This run uses the ASAP7 PDK with modified .lib files. The gates' delay, capacitance and power values were changed, so the results differ from those of the original ASAP7. The other PDK files (.lef, .gds, wire RC) are unchanged.

File: config.mk
export PLATFORM = asap7
export DESIGN_NAME = timer_countdown_core
export DESIGN_NICKNAME = d
export VERILOG_FILES = /design/src/rtl/timer_countdown_core.sv
export SDC_FILE = /design/constraint.sdc
export NUM_CORES = 1
export LEC_CHECK = 0
export ABC_AREA = 0
export BUFFER_PORTS_ARGS = -buffer_cell BUFx4_ASAP7_75t_R
export CAP_MARGIN = 20
export CORE_MARGIN = 1
export CORE_UTILIZATION = 30
export CORNER = TC
export CTS_CLUSTER_SIZE = 30
export DETAILED_ROUTE_END_ITERATION = 8
export GPL_TIMING_DRIVEN = 0
export SLEW_MARGIN = 20
export SYNTH_ARGS = -nofsm -noshare
export SYNTH_HDL_FRONTEND = slang
export SYNTH_SLANG_ARGS = --single-unit
export TC_NLDM_LIB_FILES = /design/modified/asap7sc7p5t_AO_RVT_TT_nldm_211120.lib /design/modified/asap7sc7p5t_INVBUF_RVT_TT_nldm_220122.lib /design/modified/asap7sc7p5t_OA_RVT_TT_nldm_211120.lib /design/modified/asap7sc7p5t_SIMPLE_RVT_TT_nldm_211120.lib /design/modified/asap7sc7p5t_SEQ_RVT_TT_nldm_220123.lib
File: constraint.sdc
# times in ps, capacitances in fF
create_clock -name i_clk -period 340 [get_ports i_clk]
set_input_delay 68 -clock i_clk [delete_from_list [all_inputs] [get_ports i_clk]]
set_output_delay 68 -clock i_clk [all_outputs]
set_load 10 [all_outputs]
File: src/rtl/timer_countdown_core.sv
// Countdown engine of the digital timer: holds the remaining count, decrements it once per
// prescaled tick and reports run/pause/expire status plus a one-cycle done pulse.
module timer_countdown_core #(
    parameter int unsigned TICK_DIV  = 50_000_000,
    parameter int unsigned MAX_COUNT = 255
) (
    input  logic       i_clk,
    input  logic       i_rst_n,
    input  logic       i_clear,
    input  logic       i_load,
    input  logic [7:0] i_load_val,
    input  logic       i_start,
    input  logic       i_pause,
    output logic [7:0] o_count,
    output logic [1:0] o_state,
    output logic       o_done,
    output logic       o_expired
);

    localparam int unsigned CW = 8;
    localparam int unsigned PW = $clog2(TICK_DIV);

    localparam logic [1:0] ST_IDLE    = 2'd0;
    localparam logic [1:0] ST_RUN     = 2'd1;
    localparam logic [1:0] ST_PAUSED  = 2'd2;
    localparam logic [1:0] ST_EXPIRED = 2'd3;

    localparam logic [PW-1:0] PRESC_LAST = PW'(TICK_DIV - 1);
    localparam logic [CW-1:0] COUNT_MAX  = CW'(MAX_COUNT);

    logic [1:0]    state_q, state_d;
    logic [CW-1:0] count_q, count_d;
    logic [PW-1:0] presc_q, presc_d;
    logic          done_q, done_d;
    logic          expired_q, expired_d;
    logic [CW-1:0] load_eff;
    logic          tick;

    assign load_eff = (i_load_val > COUNT_MAX) ? COUNT_MAX : i_load_val;
    assign tick     = (state_q == ST_RUN) && (presc_q == PRESC_LAST);

    always_ff @(posedge i_clk or negedge i_rst_n) begin
        if (!i_rst_n) begin
            state_q   <= ST_IDLE;
            count_q   <= '0;
            presc_q   <= '0;
            done_q    <= 1'b0;
            expired_q <= 1'b0;
        end else begin
            state_q   <= state_d;
            count_q   <= count_d;
            presc_q   <= presc_d;
            done_q    <= done_d;
            expired_q <= expired_d;
        end
    end

    // Command priority: clear > load > start > pause.
    always_comb begin
        state_d = state_q;
        count_d = count_q;
        presc_d = presc_q;
        done_d  = 1'b0;

        if (i_clear) begin
            state_d = ST_IDLE;
            count_d = '0;
            presc_d = '0;
        end else begin
            case (state_q)
                ST_IDLE: begin
                    presc_d = '0;
                    if (i_load) begin
                        count_d = load_eff;
                    end else if (i_start && (count_q != '0)) begin
                        state_d = ST_RUN;
                    end
                end
                ST_RUN: begin
                    if (i_load) begin
                        count_d = load_eff;
                        presc_d = '0;
                        state_d = (load_eff != '0) ? ST_RUN : ST_IDLE;
                    end else begin
                        presc_d = tick ? '0 : presc_q + PW'(1);
                        // Decrement first; an expiring tick overrides a same-cycle pause.
                        if (tick && (count_q <= CW'(1))) begin
                            count_d = '0;
                            state_d = ST_EXPIRED;
                            done_d  = 1'b1;
                        end else begin
                            if (tick) begin
                                count_d = count_q - CW'(1);
                            end
                            if (i_pause) begin
                                state_d = ST_PAUSED;
                            end
                        end
                    end
                end
                ST_PAUSED: begin
                    if (i_load) begin
                        count_d = load_eff;
                        presc_d = '0;
                        state_d = ST_IDLE;
                    end else if (i_start || i_pause) begin
                        state_d = ST_RUN;
                    end
                end
                default: begin
                    presc_d = '0;
                    count_d = '0;
                    if (i_load) begin
                        count_d = load_eff;
                        state_d = ST_IDLE;
                    end
                end
            endcase
        end

        expired_d = (state_d == ST_EXPIRED);
    end

    assign o_count   = count_q;
    assign o_state   = state_q;
    assign o_done    = done_q;
    assign o_expired = expired_q;

endmodule

File: asap7_excerpts/config.mk
# Some lines of asap7/config.mk
# The design's config.mk overrides what is set with ?=.
export DONT_USE_CELLS          = *x1p*_ASAP7* *xp*_ASAP7*
export DONT_USE_CELLS          += SDF* ICG*
export PLACE_DENSITY ?= 0.60
export MIN_ROUTING_LAYER       ?= M2
export MIN_CLK_ROUTING_LAYER   ?= M4
export MAX_ROUTING_LAYER       ?= M7
File: asap7_excerpts/tech.lef
# Some lines of asap7/lef/asap7_tech_1x_201209.lef
LAYER M1
  TYPE ROUTING ;
  DIRECTION VERTICAL ;
  PITCH 0.036 ;
  WIDTH 0.018 ;
END M1
LAYER M2
  TYPE ROUTING ;
  DIRECTION HORIZONTAL ;
  WIDTH 0.018 ;
  PITCH 0.045 0.036 ;
END M2
LAYER M3
  TYPE ROUTING ;
  DIRECTION VERTICAL ;
  PITCH 0.036 ;
  WIDTH 0.018 ;
END M3
LAYER M4
  TYPE ROUTING ;
  DIRECTION HORIZONTAL ;
  PITCH 0.048 ;
  WIDTH 0.024 ;
END M4
LAYER M5
  TYPE ROUTING ;
  DIRECTION VERTICAL ;
  PITCH 0.048 ;
  WIDTH 0.024 ;
END M5
LAYER M6
  TYPE ROUTING ;
  DIRECTION HORIZONTAL ;
  PITCH 0.064 ;
  WIDTH 0.032 ;
END M6
LAYER M7
  TYPE ROUTING ;
  DIRECTION VERTICAL ;
  PITCH 0.064 ;
  WIDTH 0.032 ;
  TYPE ROUTING ;
  DIRECTION VERTICAL ;
END M7
# Some lines of asap7/lef/asap7sc7p5t_28_R_1x_220121a.lef
SITE asap7sc7p5t
  CLASS CORE ;
  SIZE 0.054 BY 0.270 ;
END asap7sc7p5t
File: asap7_excerpts/setRC.tcl
# Some lines of asap7/setRC.tcl
# Resistance in kohm and capacitance in fF, per um of wire. Final timing uses extracted values instead.
set_layer_rc -layer M2 -resistance 4.62311E-02 -capacitance 1.84542E-01
set_layer_rc -layer M3 -resistance 3.63251E-02 -capacitance 1.53955E-01
set_layer_rc -layer M4 -resistance 2.03083E-02 -capacitance 1.89434E-01
set_layer_rc -layer M5 -resistance 1.93005E-02 -capacitance 1.71593E-01
set_layer_rc -layer M6 -resistance 1.18619E-02 -capacitance 1.76146E-01
set_layer_rc -layer M7 -resistance 1.25311E-02 -capacitance 1.47030E-01
set_wire_rc -signal -resistance 3.23151E-02 -capacitance 1.73323E-01
set_wire_rc -clock -resistance 5.13971E-02 -capacitance 1.44549E-01
File: asap7_excerpts/modified/cells.lib
/* modified .lib (not the original values) */
/* An excerpt, not the whole library; the values are the modified ones that the flow read. Cells:
   for some kinds of gate, the type with the most total area after synthesis of the first run. Some
   cells of the worst setup path after synthesis of the first run are included. Some of that path's
   arcs have their delay table, with only the index points near the path's slews and loads. The
   other tables are samples, cut to their first index points. Units and nominal conditions, the same
   in each file, are given once. Everything else is left out. */
/* /design/modified/asap7sc7p5t_AO_RVT_TT_nldm_211120.lib (modified) */
library (asap7sc7p5t_AO_RVT_TT_nldm_211120) {
  delay_model : table_lookup;
  capacitive_load_unit (1,ff);
  leakage_power_unit : "1pW";
  time_unit : "1ps";
  voltage_unit : "1V";
  nom_voltage : 0.7;
  lu_table_template (delay_template_7x7_x1) {
    variable_1 : input_net_transition;
    variable_2 : total_output_net_capacitance;
  }
  cell (AO21x2_ASAP7_75t_R) {
    area : 0.10206;
    pin (Y) {
      direction : output;
      function : "(A1 * A2) + (B)";
      timing () {
        related_pin : "A2";
        timing_sense : positive_unate;
        timing_type : combinational;
        cell_fall (delay_template_7x7_x1) {
          index_1 ("10, 20, 40");
          index_2 ("2.88, 5.76, 11.52");
          values ( \
            "27.2907, 32.8116, 42.3164", \
            "30.2032, 35.6924, 45.3779", \
            "35.9021, 41.3721, 51.0823" \
          );
        }
      }
    }
    pin (A1) {
      direction : input;
      capacitance : 0.461761;
    }
    pin (A2) {
      direction : input;
      capacitance : 0.474594;
    }
    pin (B) {
      direction : input;
      capacitance : 0.47513;
    }
  }
  cell (AO22x1_ASAP7_75t_R) {
    area : 0.13122;
    leakage_power () {
      value : 167.803;
    }
    pin (Y) {
      direction : output;
      function : "(A1 * A2) + (B1 * B2)";
    }
    pin (A1) {
      direction : input;
      capacitance : 0.309827;
    }
    pin (A2) {
      direction : input;
      capacitance : 0.339118;
    }
    pin (B1) {
      direction : input;
      capacitance : 0.329454;
    }
    pin (B2) {
      direction : input;
      capacitance : 0.351457;
    }
  }
}
/* /design/modified/asap7sc7p5t_INVBUF_RVT_TT_nldm_220122.lib (modified) */
library (asap7sc7p5t_INVBUF_RVT_TT_nldm_211120) {
  lu_table_template (delay_template_7x7_x1) {
    variable_1 : input_net_transition;
    variable_2 : total_output_net_capacitance;
  }
  cell (BUFx2_ASAP7_75t_R) {
    area : 0.0729;
    leakage_power () {
      value : 170.532;
    }
    pin (Y) {
      direction : output;
      function : "A";
    }
    pin (A) {
      direction : input;
      capacitance : 0.544965;
    }
  }
  cell (BUFx3_ASAP7_75t_R) {
    area : 0.08748;
    pin (Y) {
      direction : output;
      function : "A";
      timing () {
        related_pin : "A";
        timing_sense : positive_unate;
        timing_type : combinational;
        cell_fall (delay_template_7x7_x1) {
          index_1 ("10, 20, 40");
          index_2 ("1.44, 2.88, 5.76, 11.52");
          values ( \
            "16.8663, 18.9211, 22.3777, 28.5165", \
            "20.2607, 22.2975, 25.735, 31.718", \
            "25.9703, 28.113, 31.6645, 37.8261" \
          );
        }
      }
    }
    pin (A) {
      direction : input;
      capacitance : 0.642182;
    }
  }
  cell (INVx1_ASAP7_75t_R) {
    area : 0.04374;
    leakage_power () {
      value : 76.7382;
    }
    pin (Y) {
      direction : output;
      function : "!A";
    }
    pin (A) {
      direction : input;
      capacitance : 0.471145;
    }
  }
  cell (INVx2_ASAP7_75t_R) {
    area : 0.05832;
    pin (Y) {
      direction : output;
      function : "!A";
      timing () {
        related_pin : "A";
        timing_sense : negative_unate;
        timing_type : combinational;
        cell_rise (delay_template_7x7_x1) {
          index_1 ("10, 20");
          index_2 ("11.52, 23.04, 46.08");
          values ( \
            "28.3718, 51.0889, 96.5722", \
            "32.1129, 54.7735, 100.292" \
          );
        }
      }
    }
    pin (A) {
      direction : input;
      capacitance : 0.906536;
    }
  }
}
/* /design/modified/asap7sc7p5t_OA_RVT_TT_nldm_211120.lib (modified) */
library (asap7sc7p5t_OA_RVT_TT_nldm_211120) {
  lu_table_template (delay_template_7x7_x1) {
    variable_1 : input_net_transition;
    variable_2 : total_output_net_capacitance;
  }
  cell (OA21x2_ASAP7_75t_R) {
    area : 0.10206;
    pin (Y) {
      direction : output;
      function : "(A1 * B) + (A2 * B)";
      timing () {
        related_pin : "A1";
        timing_sense : positive_unate;
        timing_type : combinational;
        cell_fall (delay_template_7x7_x1) {
          index_1 ("10, 20");
          index_2 ("1.44, 2.88");
          values ( \
            "23.861, 27.1639", \
            "26.2584, 29.5574" \
          );
        }
      }
    }
    pin (A1) {
      direction : input;
      capacitance : 0.504762;
    }
    pin (A2) {
      direction : input;
      capacitance : 0.532251;
    }
    pin (B) {
      direction : input;
      capacitance : 0.521115;
    }
  }
  cell (OAI21x1_ASAP7_75t_R) {
    area : 0.11664;
    leakage_power () {
      value : 159.697;
    }
    pin (Y) {
      direction : output;
      function : "(!A1 * !A2) + (!B)";
    }
    pin (A1) {
      direction : input;
      capacitance : 1.01228;
    }
    pin (A2) {
      direction : input;
      capacitance : 0.866772;
    }
    pin (B) {
      direction : input;
      capacitance : 1.13813;
    }
  }
}
/* /design/modified/asap7sc7p5t_SIMPLE_RVT_TT_nldm_211120.lib (modified) */
library (asap7sc7p5t_SIMPLE_RVT_TT_nldm_211120) {
  lu_table_template (delay_template_7x7_x1) {
    variable_1 : input_net_transition;
    variable_2 : total_output_net_capacitance;
  }
  power_lut_template (power_template_7x7_x1) {
    variable_1 : input_transition_time;
    variable_2 : total_output_net_capacitance;
  }
  cell (AND3x1_ASAP7_75t_R) {
    area : 0.08748;
    leakage_power () {
      value : 137.034;
    }
    pin (Y) {
      direction : output;
      function : "(A * B * C)";
      timing () {
        related_pin : "A";
        timing_sense : positive_unate;
        timing_type : combinational;
        cell_rise (delay_template_7x7_x1) {
          index_1 ("5, 10");
          index_2 ("0.72, 1.44, 2.88");
          values ( \
            "16.8655, 19.7779, 24.7587", \
            "17.8632, 20.8121, 25.7357" \
          );
        }
      }
      internal_power () {
        related_pin : "C";
        rise_power (power_template_7x7_x1) {
          index_1 ("5, 10, 20");
          index_2 ("0.72, 1.44, 2.88");
          values ( \
            "0.0894193, 0.0933199, 0.0975124", \
            "0.0864788, 0.0902007, 0.0944183", \
            "0.0821438, 0.0855207, 0.0876157" \
          );
        }
      }
    }
    pin (A) {
      direction : input;
      capacitance : 0.60155;
    }
    pin (B) {
      direction : input;
      capacitance : 0.564075;
    }
    pin (C) {
      direction : input;
      capacitance : 0.563336;
    }
  }
  cell (NAND2x1_ASAP7_75t_R) {
    area : 0.08748;
    leakage_power () {
      value : 85.7614;
    }
    pin (Y) {
      direction : output;
      function : "(!A) + (!B)";
      timing () {
        related_pin : "A";
        timing_sense : negative_unate;
        timing_type : combinational;
        cell_fall (delay_template_7x7_x1) {
          index_1 ("40, 80");
          index_2 ("0.72, 1.44, 2.88");
          values ( \
            "8.99123, 11.0902, 14.6248", \
            "11.0739, 13.9488, 18.4723" \
          );
        }
      }
    }
    pin (A) {
      direction : input;
      capacitance : 0.92087;
    }
    pin (B) {
      direction : input;
      capacitance : 0.921008;
    }
  }
  cell (NOR2x1_ASAP7_75t_R) {
    area : 0.08748;
    leakage_power () {
      value : 100.117;
    }
    pin (Y) {
      direction : output;
      function : "(!A * !B)";
      timing () {
        related_pin : "A";
        timing_sense : negative_unate;
        timing_type : combinational;
        cell_rise (delay_template_7x7_x1) {
          index_1 ("5, 10, 20");
          index_2 ("0.72, 1.44, 2.88");
          values ( \
            "5.7926, 7.54369, 10.9934", \
            "6.73104, 8.49596, 11.9636", \
            "8.22103, 10.1849, 13.6711" \
          );
        }
      }
    }
    pin (A) {
      direction : input;
      capacitance : 0.951292;
    }
    pin (B) {
      direction : input;
      capacitance : 0.966321;
    }
  }
  cell (OR3x1_ASAP7_75t_R) {
    area : 0.08748;
    leakage_power () {
      value : 91.8714;
    }
    pin (Y) {
      direction : output;
      function : "(A) + (B) + (C)";
    }
    pin (A) {
      direction : input;
      capacitance : 0.532358;
    }
    pin (B) {
      direction : input;
      capacitance : 0.497756;
    }
    pin (C) {
      direction : input;
      capacitance : 0.498013;
    }
  }
  cell (OR5x1_ASAP7_75t_R) {
    area : 0.11664;
    pin (Y) {
      direction : output;
      function : "(A) + (B) + (C) + (D) + (E)";
      timing () {
        related_pin : "C";
        timing_sense : positive_unate;
        timing_type : combinational;
        cell_fall (delay_template_7x7_x1) {
          index_1 ("5, 10, 20");
          index_2 ("1.44, 2.88");
          values ( \
            "25.6906, 29.6051", \
            "26.2734, 30.1993", \
            "27.3774, 31.3074" \
          );
        }
      }
    }
    pin (A) {
      direction : input;
      capacitance : 0.464995;
    }
    pin (B) {
      direction : input;
      capacitance : 0.4227;
    }
    pin (C) {
      direction : input;
      capacitance : 0.421205;
    }
    pin (D) {
      direction : input;
      capacitance : 0.421772;
    }
    pin (E) {
      direction : input;
      capacitance : 0.45535;
    }
  }
  cell (TIEHIx1_ASAP7_75t_R) {
    area : 0.04374;
    leakage_power () {
      value : 1.17496;
    }
    pin (H) {
      direction : output;
      function : "1";
    }
  }
  cell (XNOR2x2_ASAP7_75t_R) {
    area : 0.16038;
    leakage_power () {
      value : 205.787;
    }
    pin (Y) {
      direction : output;
      function : "(A * B) + (!A * !B)";
      timing () {
        related_pin : "A";
        timing_sense : positive_unate;
        timing_type : combinational;
        when : "B";
        cell_rise (delay_template_7x7_x1) {
          index_1 ("5, 10");
          index_2 ("1.44, 2.88, 5.76");
          values ( \
            "15.8643, 18.5416, 23.1395", \
            "16.7008, 19.3777, 23.9765" \
          );
        }
      }
      internal_power () {
        related_pin : "B";
        when : "!A";
        rise_power (power_template_7x7_x1) {
          index_1 ("5, 10, 20");
          index_2 ("1.44, 2.88, 5.76");
          values ( \
            "0.714949, 0.726392, 0.737637", \
            "0.709169, 0.720138, 0.730971", \
            "0.700657, 0.711626, 0.723075" \
          );
        }
      }
    }
    pin (A) {
      direction : input;
      capacitance : 1.07965;
    }
    pin (B) {
      direction : input;
      capacitance : 1.04379;
    }
  }
}
/* /design/modified/asap7sc7p5t_SEQ_RVT_TT_nldm_220123.lib (modified) */
library (asap7sc7p5t_SEQ_RVT_TT_nldm_220123) {
  lu_table_template (delay_template_7x7) {
    variable_1 : input_net_transition;
    variable_2 : total_output_net_capacitance;
  }
  power_lut_template (passive_power_template_7x1) {
    variable_1 : input_transition_time;
  }
  cell (DFFASRHQNx1_ASAP7_75t_R) {
    area : 0.37908;
    leakage_power () {
      value : 441.489;
    }
    pin (QN) {
      direction : output;
      function : "IQN";
      timing () {
        related_pin : "CLK";
        timing_sense : non_unate;
        timing_type : rising_edge;
        cell_fall (delay_template_7x7) {
          index_1 ("5, 10");
          index_2 ("0.72, 1.44");
          values ( \
            "33.4824, 37.2051", \
            "34.5778, 38.3091" \
          );
        }
      }
    }
    pin (CLK) {
      direction : input;
      capacitance : 0.467528;
      internal_power () {
        when : "(!D * !RESETN * !SETN * !QN)";
        rise_power (passive_power_template_7x1) {
          index_1 ("5, 10, 20");
          values ( \
            "0.304396, 0.301083, 0.29552" \
          );
        }
      }
    }
    pin (D) {
      direction : input;
      capacitance : 0.567296;
    }
    pin (RESETN) {
      direction : input;
      capacitance : 0.747188;
    }
    pin (SETN) {
      direction : input;
      capacitance : 1.09024;
    }
    ff (IQN,IQNN) {
      clear : "!SETN";
      clocked_on : "CLK";
      next_state : "!D";
      preset : "!RESETN";
    }
  }
}
(results with the modified .lib)
# After elaboration in Yosys (flattened, before gate mapping)
# Cells that the tools add are included.
dict set report op_classes {
  addsub 2
  multipliers 0
  div 0
  magnitude_cmp 1
  n_eq_ne 7
  shifts 0
  muxes 27
  bitwise_logic 0
  n_reduce_logical 9
}
# op n
set op_table {}
lappend op_table {{2-to-1 mux 26 bit} 4}
lappend op_table {{case mux 26 bit (2 select lines)} 1}
lappend op_table {{2-to-1 mux 8 bit} 6}
lappend op_table {{adder 26 x 1 -> 26 bit, second input constant} 1}
lappend op_table {{equality test 26 bit, second input constant} 1}
lappend op_table {{2-to-1 mux 2 bit} 9}
lappend op_table {{case mux 8 bit (2 select lines)} 1}
lappend op_table {{nonzero test 8 bit} 2}
lappend op_table {{less-or-equal comparator 8 x 1 -> 1 bit, second input constant} 1}
lappend op_table {{subtractor 8 x 1 -> 8 bit, second input constant} 1}
lappend op_table {{case mux 2 bit (3 select lines)} 1}
lappend op_table {{2-to-1 mux 1 bit} 5}
lappend op_table {{!= test 5 x 4 -> 1 bit, second input constant} 1}
lappend op_table {{equality test 2 bit, second input constant} 2}
lappend op_table {{logical AND 1 bit} 3}
lappend op_table {{!= test 3 x 1 -> 1 bit, second input constant} 1}
lappend op_table {{!= test 3 bit, second input constant} 1}
lappend op_table {{equality test 2 x 1 -> 1 bit, second input constant} 1}
lappend op_table {{logical NOT 2 bit} 1}
lappend op_table {{AND reduction 2 bit} 1}
lappend op_table {{OR reduction 2 bit} 1}
lappend op_table {{logical OR 1 bit} 1}
dict set report totals {
  ff_bits 38
  latchBits 0
  ramBits 0
  mem_bits_ro 0
  input_bits 14
  output_inout_bits 12
  n_memories 0
}

# Logic depth before layout (Yosys ltp)
# Gate-level depths: netlist of the first run.
dict set report logic_depth {
  ltp_word 8
  mapped_depth 8
}

# Least setup slack after synthesis of the first run
# Ideal clock, no wire load.
dict set report synth_timing {
  kind {register to register}
  startpoint {register state_q[0] (netlist: o_state[0])}
  endpoint {register presc_q[16]}
  arrival_ps 235.2
  setup_slack_ps 99.9
  stages_incl_launch_ff 9
  synth_period_minus_slack_ps 240.1
  cell_sequence {DFFASRHQNx1 BUFx3 INVx2 NAND2x1 OR5x1 OA21x2 AO21x2 OA211x2 BUFx3}
}
dict set report synth_between {
  elab_chain_cells 6
}
# element line_no
set synth_lines {}
lappend synth_lines {{start, declared} 31} ;# logic [1:0] state_q, state_d;
lappend synth_lines {{start signal, assigned} 50} ;# state_q <= state_d;
lappend synth_lines {{equality test 2 x 1 -> 1 bit} {40, 70}}
lappend synth_lines {{logical AND 1 bit} 40} ;# assign tick = (state_q == ST_RUN) && (presc_q == PRESC_LAST);
lappend synth_lines {{2-to-1 mux 26 bit} 85} ;# presc_d = tick ? '0 : presc_q + PW'(1);
lappend synth_lines {{2-to-1 mux 26 bit} 80} ;# if (i_load) begin
lappend synth_lines {{case mux 26 bit (2 select lines)} 70} ;# case (state_q)
lappend synth_lines {{2-to-1 mux 26 bit} 65} ;# if (i_clear) begin
lappend synth_lines {{end signal, assigned} 52} ;# presc_q <= presc_d;
lappend synth_lines {{end, declared} 33} ;# logic [PW-1:0] presc_q, presc_d;
# Parallel ways exist; a longest one is shown, timed or not.
# A chain may end at the register's enable or synchronous reset.

# Worst setup path in the final report of the first run
dict set report layout_timing {
  startpoint {register presc_q[0]}
  endpoint {register presc_q[16]}
}
dict set report layout_between {
  elab_chain_cells 6
}
# element line_no
set layout_lines {}
lappend layout_lines {{branches (longest 2 deep; another with adder 26 x 1 -> 26 bit)} -}
lappend layout_lines {{2-to-1 mux 26 bit *} 85}
lappend layout_lines {{2-to-1 mux 26 bit *} 80}
lappend layout_lines {{case mux 26 bit (2 select lines) *} 70}
lappend layout_lines {{2-to-1 mux 26 bit *} 65}
# Every way passes the cells marked *.

# Cells and area after synthesis of the first run, for the excerpt's cell types
# cell n total_area_um2
set synth_cells_by_type {}
lappend synth_cells_by_type {DFFASRHQNx1 38 14.405}
lappend synth_cells_by_type {AND3x1 24 2.100}
lappend synth_cells_by_type {XNOR2x2 9 1.443}
lappend synth_cells_by_type {OR3x1 16 1.400}
lappend synth_cells_by_type {AO22x1 10 1.312}
lappend synth_cells_by_type {NAND2x1 13 1.137}
lappend synth_cells_by_type {INVx1 22 0.962}
lappend synth_cells_by_type {OAI21x1 8 0.933}
lappend synth_cells_by_type {OA21x2 6 0.612}
lappend synth_cells_by_type {NOR2x1 5 0.437}
lappend synth_cells_by_type {BUFx2 4 0.292}
lappend synth_cells_by_type {BUFx3 2 0.175}
lappend synth_cells_by_type {INVx2 2 0.117}
lappend synth_cells_by_type {OR5x1 1 0.117}
lappend synth_cells_by_type {AO21x2 1 0.102}
lappend synth_cells_by_type {TIEHIx1 1 0.044}
lappend synth_cells_by_type {{other types (15)} 63 7.100}
lappend synth_cells_by_type {total 225 32.688}

# Slew, load and delay along the worst setup path after synthesis of the first run
# Ideal clock, no wire load.
dict set report synth_launch {
  kind {register to register}
  launch_clk_at_ps 0.0
}
# cell pins edges input_slew_ps fanout load_cap_fF cell_delay_ps
set synth_arcs {}
lappend synth_arcs {DFFASRHQNx1 CLK->QN rise->fall 0.0 1 0.64 32.0}
lappend synth_arcs {BUFx3 A->Y fall->fall 13.1 9 6.39 24.1}
lappend synth_arcs {INVx2 A->Y fall->rise 17.4 6 13.11 34.2}
lappend synth_arcs {NAND2x1 A->Y rise->fall 59.2 2 0.89 10.6}
lappend synth_arcs {OR5x1 C->Y fall->fall 10.4 3 1.96 27.7}
lappend synth_arcs {OA21x2 A1->Y fall->fall 13.6 3 1.57 25.0}
lappend synth_arcs {AO21x2 A2->Y fall->fall 11.2 6 3.25 28.4}
lappend synth_arcs {OA211x2 C->Y fall->fall 16.8 1 0.64 36.8}
lappend synth_arcs {BUFx3 A->Y fall->fall 12.2 1 0.56 16.4}
dict set report synth_path_end {
  arrival_ps 235.2
  required_time_ps 335.2
  setup_slack_ps 99.9
}

(results with the modified .lib)
==> metrics, run 1 <==
die width 12.4 µm; initial DRC count 41; hold buffer count at CTS 0; Max clock buf depth 2; max incr delay on CP 50 ps; H-tree levels 2; site row count 38; Core Footprint 106 µm²; # setup viols final 0; Fin Setup TNS 0 ps; Worst Path Required 386 ps; area grow syn2layout 21.2%; Hold/Removal Path Class in2async; Seq/Total Area, Yosys 44.1%; CTS tree done; root buffer cell BUFx2; CP endpoint kind register; global placement routability congestion 0.529; fin crit period 256 ps; Yosys cell types 31; number of CTS-inserted buffers 5; via count 2327; Tot GR Track Use 5.19%; worst-path fanout max 8; top_reg_cell synth DFFASRHQNx1; commonest cells after routing, fill and taps aside 38 x DFFASRHQNx1, 38 x TIEHIx1, 25 x BUFx4; Pwr Total 237 µW; status finished clean; Slew @ Worst Pin 95.8 ps; vias in the first global route 2210; GRT overflow 0; flops & latches, synth 38; Top Ports 26; Post-Synthesis Cell Area 32.7 µm²; FMAX 3.91 GHz; number of vias per cell 6.27; Slew Limit Fails 0; fin nets 308; Die ar. 155 µm²; YS warnings 1; Worst Hold Slack 38.2 ps; largest net degree at the start of global routing 39; RSZ-0062 raised after global routing false; Die Y 12.4 µm; post-synthesis area per instance 0.145 µm²; Clock Skew 6.09 ps; Placed Instance Area 39.1 µm²; PwrDens 5980 mW/mm²; LEAKAGE 0.0342 µW; Worst path most repeated cell OR3x1; pre-CTS setup slack 80.1 ps; # port buffers 25; Peak VDD IR 2.12 mV; Filler Cell Count 555; latest clock arrival within the worst-skew pair 50 ps; crit-path cells OR3x1 -> OR3x1 -> BUFx6f -> OR5x1 -> OA21x2 -> AO21x2 -> OA211x2 -> BUFx3; Crit-path slowest cell DFFASRHQNx1; Critical Path AT 302 ps; clock sinks 38; ANT nets after route 0; Worst-path clk slew 35 ps; Rel. slew slack 70.1%; drt wl/cell 1.71 µm; Crit Path Class reg2reg; first-pass GRT wire length 1030 µm; Starting Density 30.7%; share of cells above drive strength 1 28.8%; drc violations 0; Max-Cap Viols 0; routed wire length 635 µm; Post-synth ARST share 100%; post-route design area 39.6 µm²; CTS resizes 0; crit start category register; final setup margin 84.3 ps; Detailed Routing Iterations Pass 1 3; HPWL after DPL 468 µm; post-CTS setup buffer count 0; Tcrit/Tclk final 75.2%; ANT cells 0; Fin. Hold Viols 0; Mapped Cells 225
[cell families after synthesis]
| logic type | Yosys count | share of synthesized area, % |
|---|---|---|
| buffers and inverters | 31 | 5.17 |
| DFF | 38 | 44.1 |
| and+or+nand+nor | 100 | 28.4 |
| xor gates and xnor gates | 14 | 6.87 |
| other | 1 | 0.134 |
| AOI/OAI and AO/OA | 41 | 15.4 |
[worst paths after layout]
check / depth (start not counted) / start / end / slack [ps]
min in group i_clk: 2 / presc_q[15] / presc_q[15] / 45
max in group asynchronous: 1 / i_rst_n / presc_q[3] / 273
worst min-delay path: 1 / i_rst_n / o_count[5] / 38
worst max-delay path: 8 / presc_q[0] / presc_q[16] / 84
worst max register to register: 8 / presc_q[0] / presc_q[16] / 84
worst min register to register: 2 / presc_q[15] / presc_q[15] / 45
[flip-flops by register name, indices dropped and copies added (netlist names)]
signal,count
o_state,2
o_done,1
presc_q,26
o_expired,1
o_count,8
[where the power goes]
part,internal (µW),switching (µW),total [µW]
registers,89.4,3.84,93.3
logic,38.2,32.8,71.0
clock network,28.5,44.1,72.6
[worst max-delay path, delay by kind of cell (launching register included)]
kind / cells / cell delay [ps]
AO/OA/AOI/OAI: 3 / 97
buffers and inverters: 2 / 35
flip-flops: 1 / 50
AND/OR/NAND/NOR: 3 / 69
[synth_stat cells, types with 2 or more instances]
master	instances	share of area, %
NOR2x1	5	1.3
BUFx2	4	0.89
BUFx3	2	0.54
INVx2	2	0.36
NOR3x1	2	0.98
NAND2x1	13	3.5
AO21x1	2	0.54
OR4x1	11	3.4
XOR2x2	5	2.5
AND4x1	8	2.5
XNOR2x2	9	4.4
AO32x1	8	2.9
AND3x1	24	6.4
DFFASRHQNx1	38	44
INVx1	22	2.9
AND2x2	11	2.9
AOI21x1	2	0.71
OA21x2	6	1.9
AO22x1	10	4.0
OR2x2	8	2.1
OR3x1	16	4.3
OAI21x1	8	2.9
[area by class of cell]
| type | instances | area (µm²) | area share, % |
|---|---|---|---|
| Multi-Input combinational cell | 155 | 16.5 | 41.8 |
| Sequential cell | 38 | 14.4 | 36.4 |
| Timing Repair Buffer | 25 | 2.55 | 6.44 |
| Tap cell | 76 | 2.22 | 5.59 |
| Tie cell | 38 | 1.66 | 4.20 |
| Inverter | 24 | 1.08 | 2.72 |
| Buffer | 7 | 0.612 | 1.55 |
| Clock buffer | 5 | 0.365 | 0.920 |
| Clock inverter | 3 | 0.175 | 0.442 |
[through the flow]
step	util, %	cells
floorplan	-	262
finish	37.2	371
global route	37.2	371
detailed placement	36.7	363
CTS	37.2	371
global placement	36.7	363
[metal layers]
layer | vias up | track usage, % | routed length, µm
M6 | 0 | 0 | 0
M2 | 1336 | 12.2 | 276
M7 | - | 0 | 0
M5 | 0 | 1.44 | 14
M3 | 77 | 10.2 | 306
M4 | 16 | 1.58 | 38
M1 | 898 | - | -
Note: power is estimated with default switching activity, not from simulation.
==> inputs of run 2 (changes only) <==
Settings changed: ABC_AREA 0 to 1.
Clock period 340 ps to 240 ps, I/O delays scaled along.
(results with the modified .lib)
==> run 2 against run 1 <==
Flip-flop and latch count unchanged; register-to-register slack worse by 69 ps; critical path depth up 1; non-clock buffer count unchanged; first-iteration DRC count up 39%; via count up 12%; worst setup slack worse by 69 ps; sequential power up 47%; fmax up 14%; critical path type unchanged.
==> metrics, run 2 <==
status finished clean; Fin Setup TNS 0 ps; Filler Cell Count 638; Rel. slew slack 69.7%; hold buffer count at CTS 0; ANT nets after route 0; Worst Path Required 279 ps; via count 2610; most common cell after layout, fill and taps aside NOR2x1; routed wire length 674 µm; Seq/Total Area, Yosys 35.5%; M4 wire len 47 µm; Top Ports 26; FMAX 4.45 GHz; Post-synth ARST share 100%; post-CTS setup buffer count 0; max FFs per register 26; Peak VDD IR 2.48 mV; top cells by count, synth 52 x NOR2x1, 38 x DFFASRHQNx1, 38 x NAND2x1; top_reg_cell synth DFFASRHQNx1; GRT overflow 0; site row count 42; latest clock arrival within the worst-skew pair 51 ps; WL M2 297 µm; multi-input logic area 23.0 µm²; WL M3 318 µm; Detailed Routing Iterations Pass 1 4; RSZ-0062 raised after global routing false; drt wl/cell 1.46 µm; Post-Synthesis Cell Area 40.6 µm²; initial DRC count 57; post-synthesis area per instance 0.132 µm²; Max-Cap Viols 0; Slew Limit Fails 0; Finished Layout Cells 461; commonest cells after routing, fill and taps aside 52 x NOR2x1, 38 x INVx1, 38 x NAND2x1, 38 x DFFASRHQNx1, 38 x TIEHIx1; worst-path fanout max 10; Biggest register presc_q; Crit-path slowest cell DFFASRHQNx1; Die ar. 186 µm²; post-synth top area share 35.5%; fin crit period 225 ps; root buffer cell BUFx4; ANT cells 0; Starting Density 31.0%; number of vias per cell 5.66; Comb pwr share 35.2%; top post-synthesis cells by area DFFASRHQNx1 35%, NOR2x1 11%, NAND2x1 8.2%; Tot GR Track Use 4.69%; H-tree levels 2; Post-Place Cells 453; crit-path cells INVx5 -> NAND2x2 -> BUFx12f -> NOR2x2 -> OAI21x1 -> BUFx6f -> NAND2x2 -> BUFx6f -> AND3x2; fin nets 390; Hold/Removal Path Class in2reg; flops & latches, synth 38; largest net degree at the start of global routing 39; Crit Path Class reg2reg; sequential share of power 33.5%; HPWL after DPL 530 µm; CTS tree done; drc violations 0; Clock Skew 3.74 ps; Die Y 13.6 µm; number of CTS-inserted buffers 5; Mapped Cells 308; area grow syn2layout 17.7%; Tcrit/Tclk final 93.7%; share of cells above drive strength 1 27.1%; Max clock buf depth 2; Placed Instance Area 47.1 µm²; YS warnings 1; CTS resizes 0; vias in the first global route 2478; max incr delay on CP 49 ps; internal power 267 µW; global placement routability congestion 0.512; # port buffers 24; Core Footprint 131 µm²; Fin. Hold Viols 0; clock sinks 38; Reg area 14.4 µm²; largest area contributor in the netlist DFFASRHQNx1; clock share of power 31.3%; CP endpoint kind register; Slew @ Worst Pin 97.0 ps; switching share of power 34.6%; Sw Pwr 141 µW; die width 13.6 µm; first-pass GRT wire length 1140 µm; Yosys cell types 35; Critical Path AT 263 ps; count leader, synth NOR2x1; crit start category register; Worst-path clk slew 22 ps; # setup viols final 0; LEAKAGE 0.0424 µW; post-route design area 47.8 µm²; PwrDens 8530 mW/mm²
[run 2: kinds of logic (layout without fill, tap and decap cells)]
group,count (synthesis),count (layout),share of synthesized area [%]
flip-flops,38,38,35.5
AO/OA/AOI/OAI,46,46,12.5
AND/OR/NAND/NOR,164,164,41.3
other,1,38,0.108
XOR/XNOR,7,7,2.76
buffers and inverters,52,84,7.83
[run 2: per-layer routing]
layer  share of wire, %  global-route usage (%)
M3                   47                    9.23
M5                  1.5                   0.960
M4                  7.0                    1.44
M7                    0                       0
M2                   44                    11.2
M6                    0                       0
[run 2: worst paths after layout]
path,end,startpoint,slack [ps],cells past startpoint
setup / recovery,presc_q[14],o_state[0],15,9
setup reg to reg,presc_q[14],o_state[0],15,9
hold reg to reg,presc_q[24],presc_q[24],38,1
max in group asynchronous,presc_q[11],i_rst_n,194,1
hold / removal,o_state[0],i_clear,11,2
min in group asynchronous,presc_q[22],i_rst_n,18,1
[run 2: power by group through the flow]
stage | Sequential [µW] | Combinational, µW | Clock [µW]
after floorplan | 140 | 111 | 0
after global placement | 141 | 144 | 0
after detailed placement | 141 | 144 | 0
after CTS | 137 | 145 | 131
after global routing | 137 | 150 | 136
final | 137 | 144 | 128
[run 2: layout make-up]
class	instances	share of cell area (%)
Buffer	8	2.07
Clock buffer	5	1.07
Clock inverter	3	0.366
Inverter	44	4.57
Multi-Input combinational cell	217	48.1
Sequential cell	38	30.1
Tap cell	84	5.12
Tie cell	38	3.48
Timing Repair Buffer	24	5.12
[run 2: through the flow]
stage                     utilization [%]  setup slack [ps]  total power (µW)  hold WS, ps
after floorplan                         -              26.1               251         34.5
after global placement               36.0              4.39               284         38.3
after detailed placement             36.0              3.70               285         38.8
after CTS                            36.5              15.0               413         11.4
after global routing                 36.5              6.16               424         9.85
final                                36.5              15.2               408         11.5
[run 2: worst max-delay path, delay by kind of cell, from the launching register on]
family | cells | cell delay (ps)
and+or+nand+nor | 4 | 61
DFF | 1 | 49
AOI/OAI and AO/OA | 1 | 11
buffers and inverters | 4 | 86
==> inputs of run 3 (changes only) <==
Settings changed: PLACE_DENSITY set to 0.55.
(results with the modified .lib)
==> run 3 against run 2 <==
Sequential power about the same; critical endpoint unchanged; worst setup slack better by 0.79 ps; die area unchanged; clock-buffer cell count unchanged; register-to-register slack barely moved; core utilization unchanged; worst hold slack better by 0.52 ps; highest routed layer unchanged; cell count did not move; critical path type unchanged; via count down 1.2%.
==> metrics, run 3 (synthesized netlist as in run 2, its figures left out) <==
Worst Path Required 278 ps; crit start category register; CP endpoint kind register; fin crit period 224 ps; hold endpoint o_state[0]; most common cell after layout, fill and taps aside NOR2x1; Core Footprint 131 µm²; area grow syn2layout 17.7%; worst-path fanout max 10; initial DRC count 38; commonest cells after routing, fill and taps aside 52 x NOR2x1, 38 x INVx1, 38 x NAND2x1, 38 x DFFASRHQNx1, 38 x TIEHIx1; worst flop-to-flop path endpoint presc_q[14]; post-CTS setup buffer count 0; largest net degree at the start of global routing 39; ANT cells 0; Max-Cap Viols 0; status finished clean; share of cells above drive strength 1 27.1%; crit-path cells INVx5 -> NAND2x2 -> BUFx12f -> NOR2x2 -> OAI21x1 -> BUFx6f -> NAND2x2 -> BUFx6f -> AND3x2; latest clock arrival within the worst-skew pair 51 ps; site row count 42; hold buffer count at CTS 0; Die Y 13.6 µm; Rel. slew slack 71.5%; drt wl/cell 1.46 µm; Top Ports 26; RSZ-0062 raised after global routing false; Tot GR Track Use 4.73%; Biggest register presc_q; Slew @ Worst Pin 91.1 ps; M4 wire len 45 µm; max incr delay on CP 48 ps; first-pass GRT wire length 1150 µm; FMAX 4.46 GHz; H-tree levels 2; global placement routability congestion 0.518; max FFs per register 26; LEAKAGE 0.0424 µW; Peak VDD IR 3.04 mV; # port buffers 24; WL M2 294 µm; fin nets 390; ANT nets after route 0; Hold/Removal Path Class in2reg; PwrDens 8510 mW/mm²; via count 2578; vias in the first global route 2528; Clock Skew 3.56 ps; CTS tree done; hold depth 2; Layout Utilization 36.5%; CTS resizes 0; WL M3 324 µm; Reg2Reg Depth 9; Filler Cell Count 650; Slew Limit Fails 0; Tcrit/Tclk final 93.3%; Buf/Inv on CP 4; Top Family by Delay on Critical Path buffers and inverters; Critical Path AT 262 ps; Max clock buf depth 2; Fin. Hold Viols 0; HPWL after DPL 537 µm; die width 13.6 µm; routed wire length 675 µm; hold_sp i_clear; Starting Density 31.0%; Die ar. 186 µm²; drc violations 0; top sig layer M5; reg-to-reg slack, setup 16 ps; number of CTS-inserted buffers 5; Crit Path Class reg2reg; number of vias per cell 5.59; GRT overflow 0; Detailed Routing Iterations Pass 1 3; Worst-path clk slew 21 ps; Crit-path slowest cell DFFASRHQNx1; # setup viols final 0; Fin Setup TNS 0 ps; worst reg2reg startpoint o_state[0]; root buffer cell BUFx4; clock sinks 38
## run 3: routing by layer
| layer | vias up | global-route usage, % |
|---|---|---|
| M4 | 10 | 1.31 |
| M2 | 1419 | 11.1 |
| M3 | 80 | 9.58 |
| M7 | - | 0 |
| M5 | 0 | 0.983 |
| M6 | 0 | 0 |
| M1 | 1069 | - |
## run 3: per-stage QoR
step                      power [µW]  worst slack, ps  instances  instance area, µm²  hold WS, ps
after global placement           284             4.15        453                47.1         38.3
final                            407             16.0        461                47.8         12.0
after floorplan                  251             26.1        345                42.2         34.5
after CTS                        412             15.5        461                47.8         11.1
after global routing             423             7.64        461                47.8         10.4
after detailed placement         285             2.36        453                47.1         39.7
## run 3: worst max-delay path by stage
stage | startpoint | to | slack [ps] | cells past startpoint
6_report | o_state[0] | presc_q[14] | 16 | 9
5_1_grt | o_state[0] | presc_q[14] | 8 | 9
4_1_cts | o_state[0] | presc_q[14] | 16 | 9
3_5_place_dp | i_clear | presc_q[24] | 2 | 12
3_3_place_gp | i_clear | presc_q[18] | 4 | 12
2_1_floorplan | o_state[0] | presc_q[21] | 26 | 9
## run 3: layout make-up
cell class | instances | area, µm² | share of cell area [%]
tie cells | 38 | 1.66 | 3.48
multi-input cells | 217 | 23.0 | 48.1
flip-flops and latches | 38 | 14.4 | 30.1
repair buffers | 24 | 2.45 | 5.12
well taps | 84 | 2.45 | 5.12
clock buffers | 5 | 0.510 | 1.07
inverters | 44 | 2.19 | 4.57
plain buffers | 8 | 0.991 | 2.07
clock inverters | 3 | 0.175 | 0.366
## run 3: where the power goes
group	internal, µW	switching [µW]	total [µW]
Combinational	69.7	73.8	143
Clock	67.0	59.8	127
Sequential	130	6.24	137
Total	267	140	407
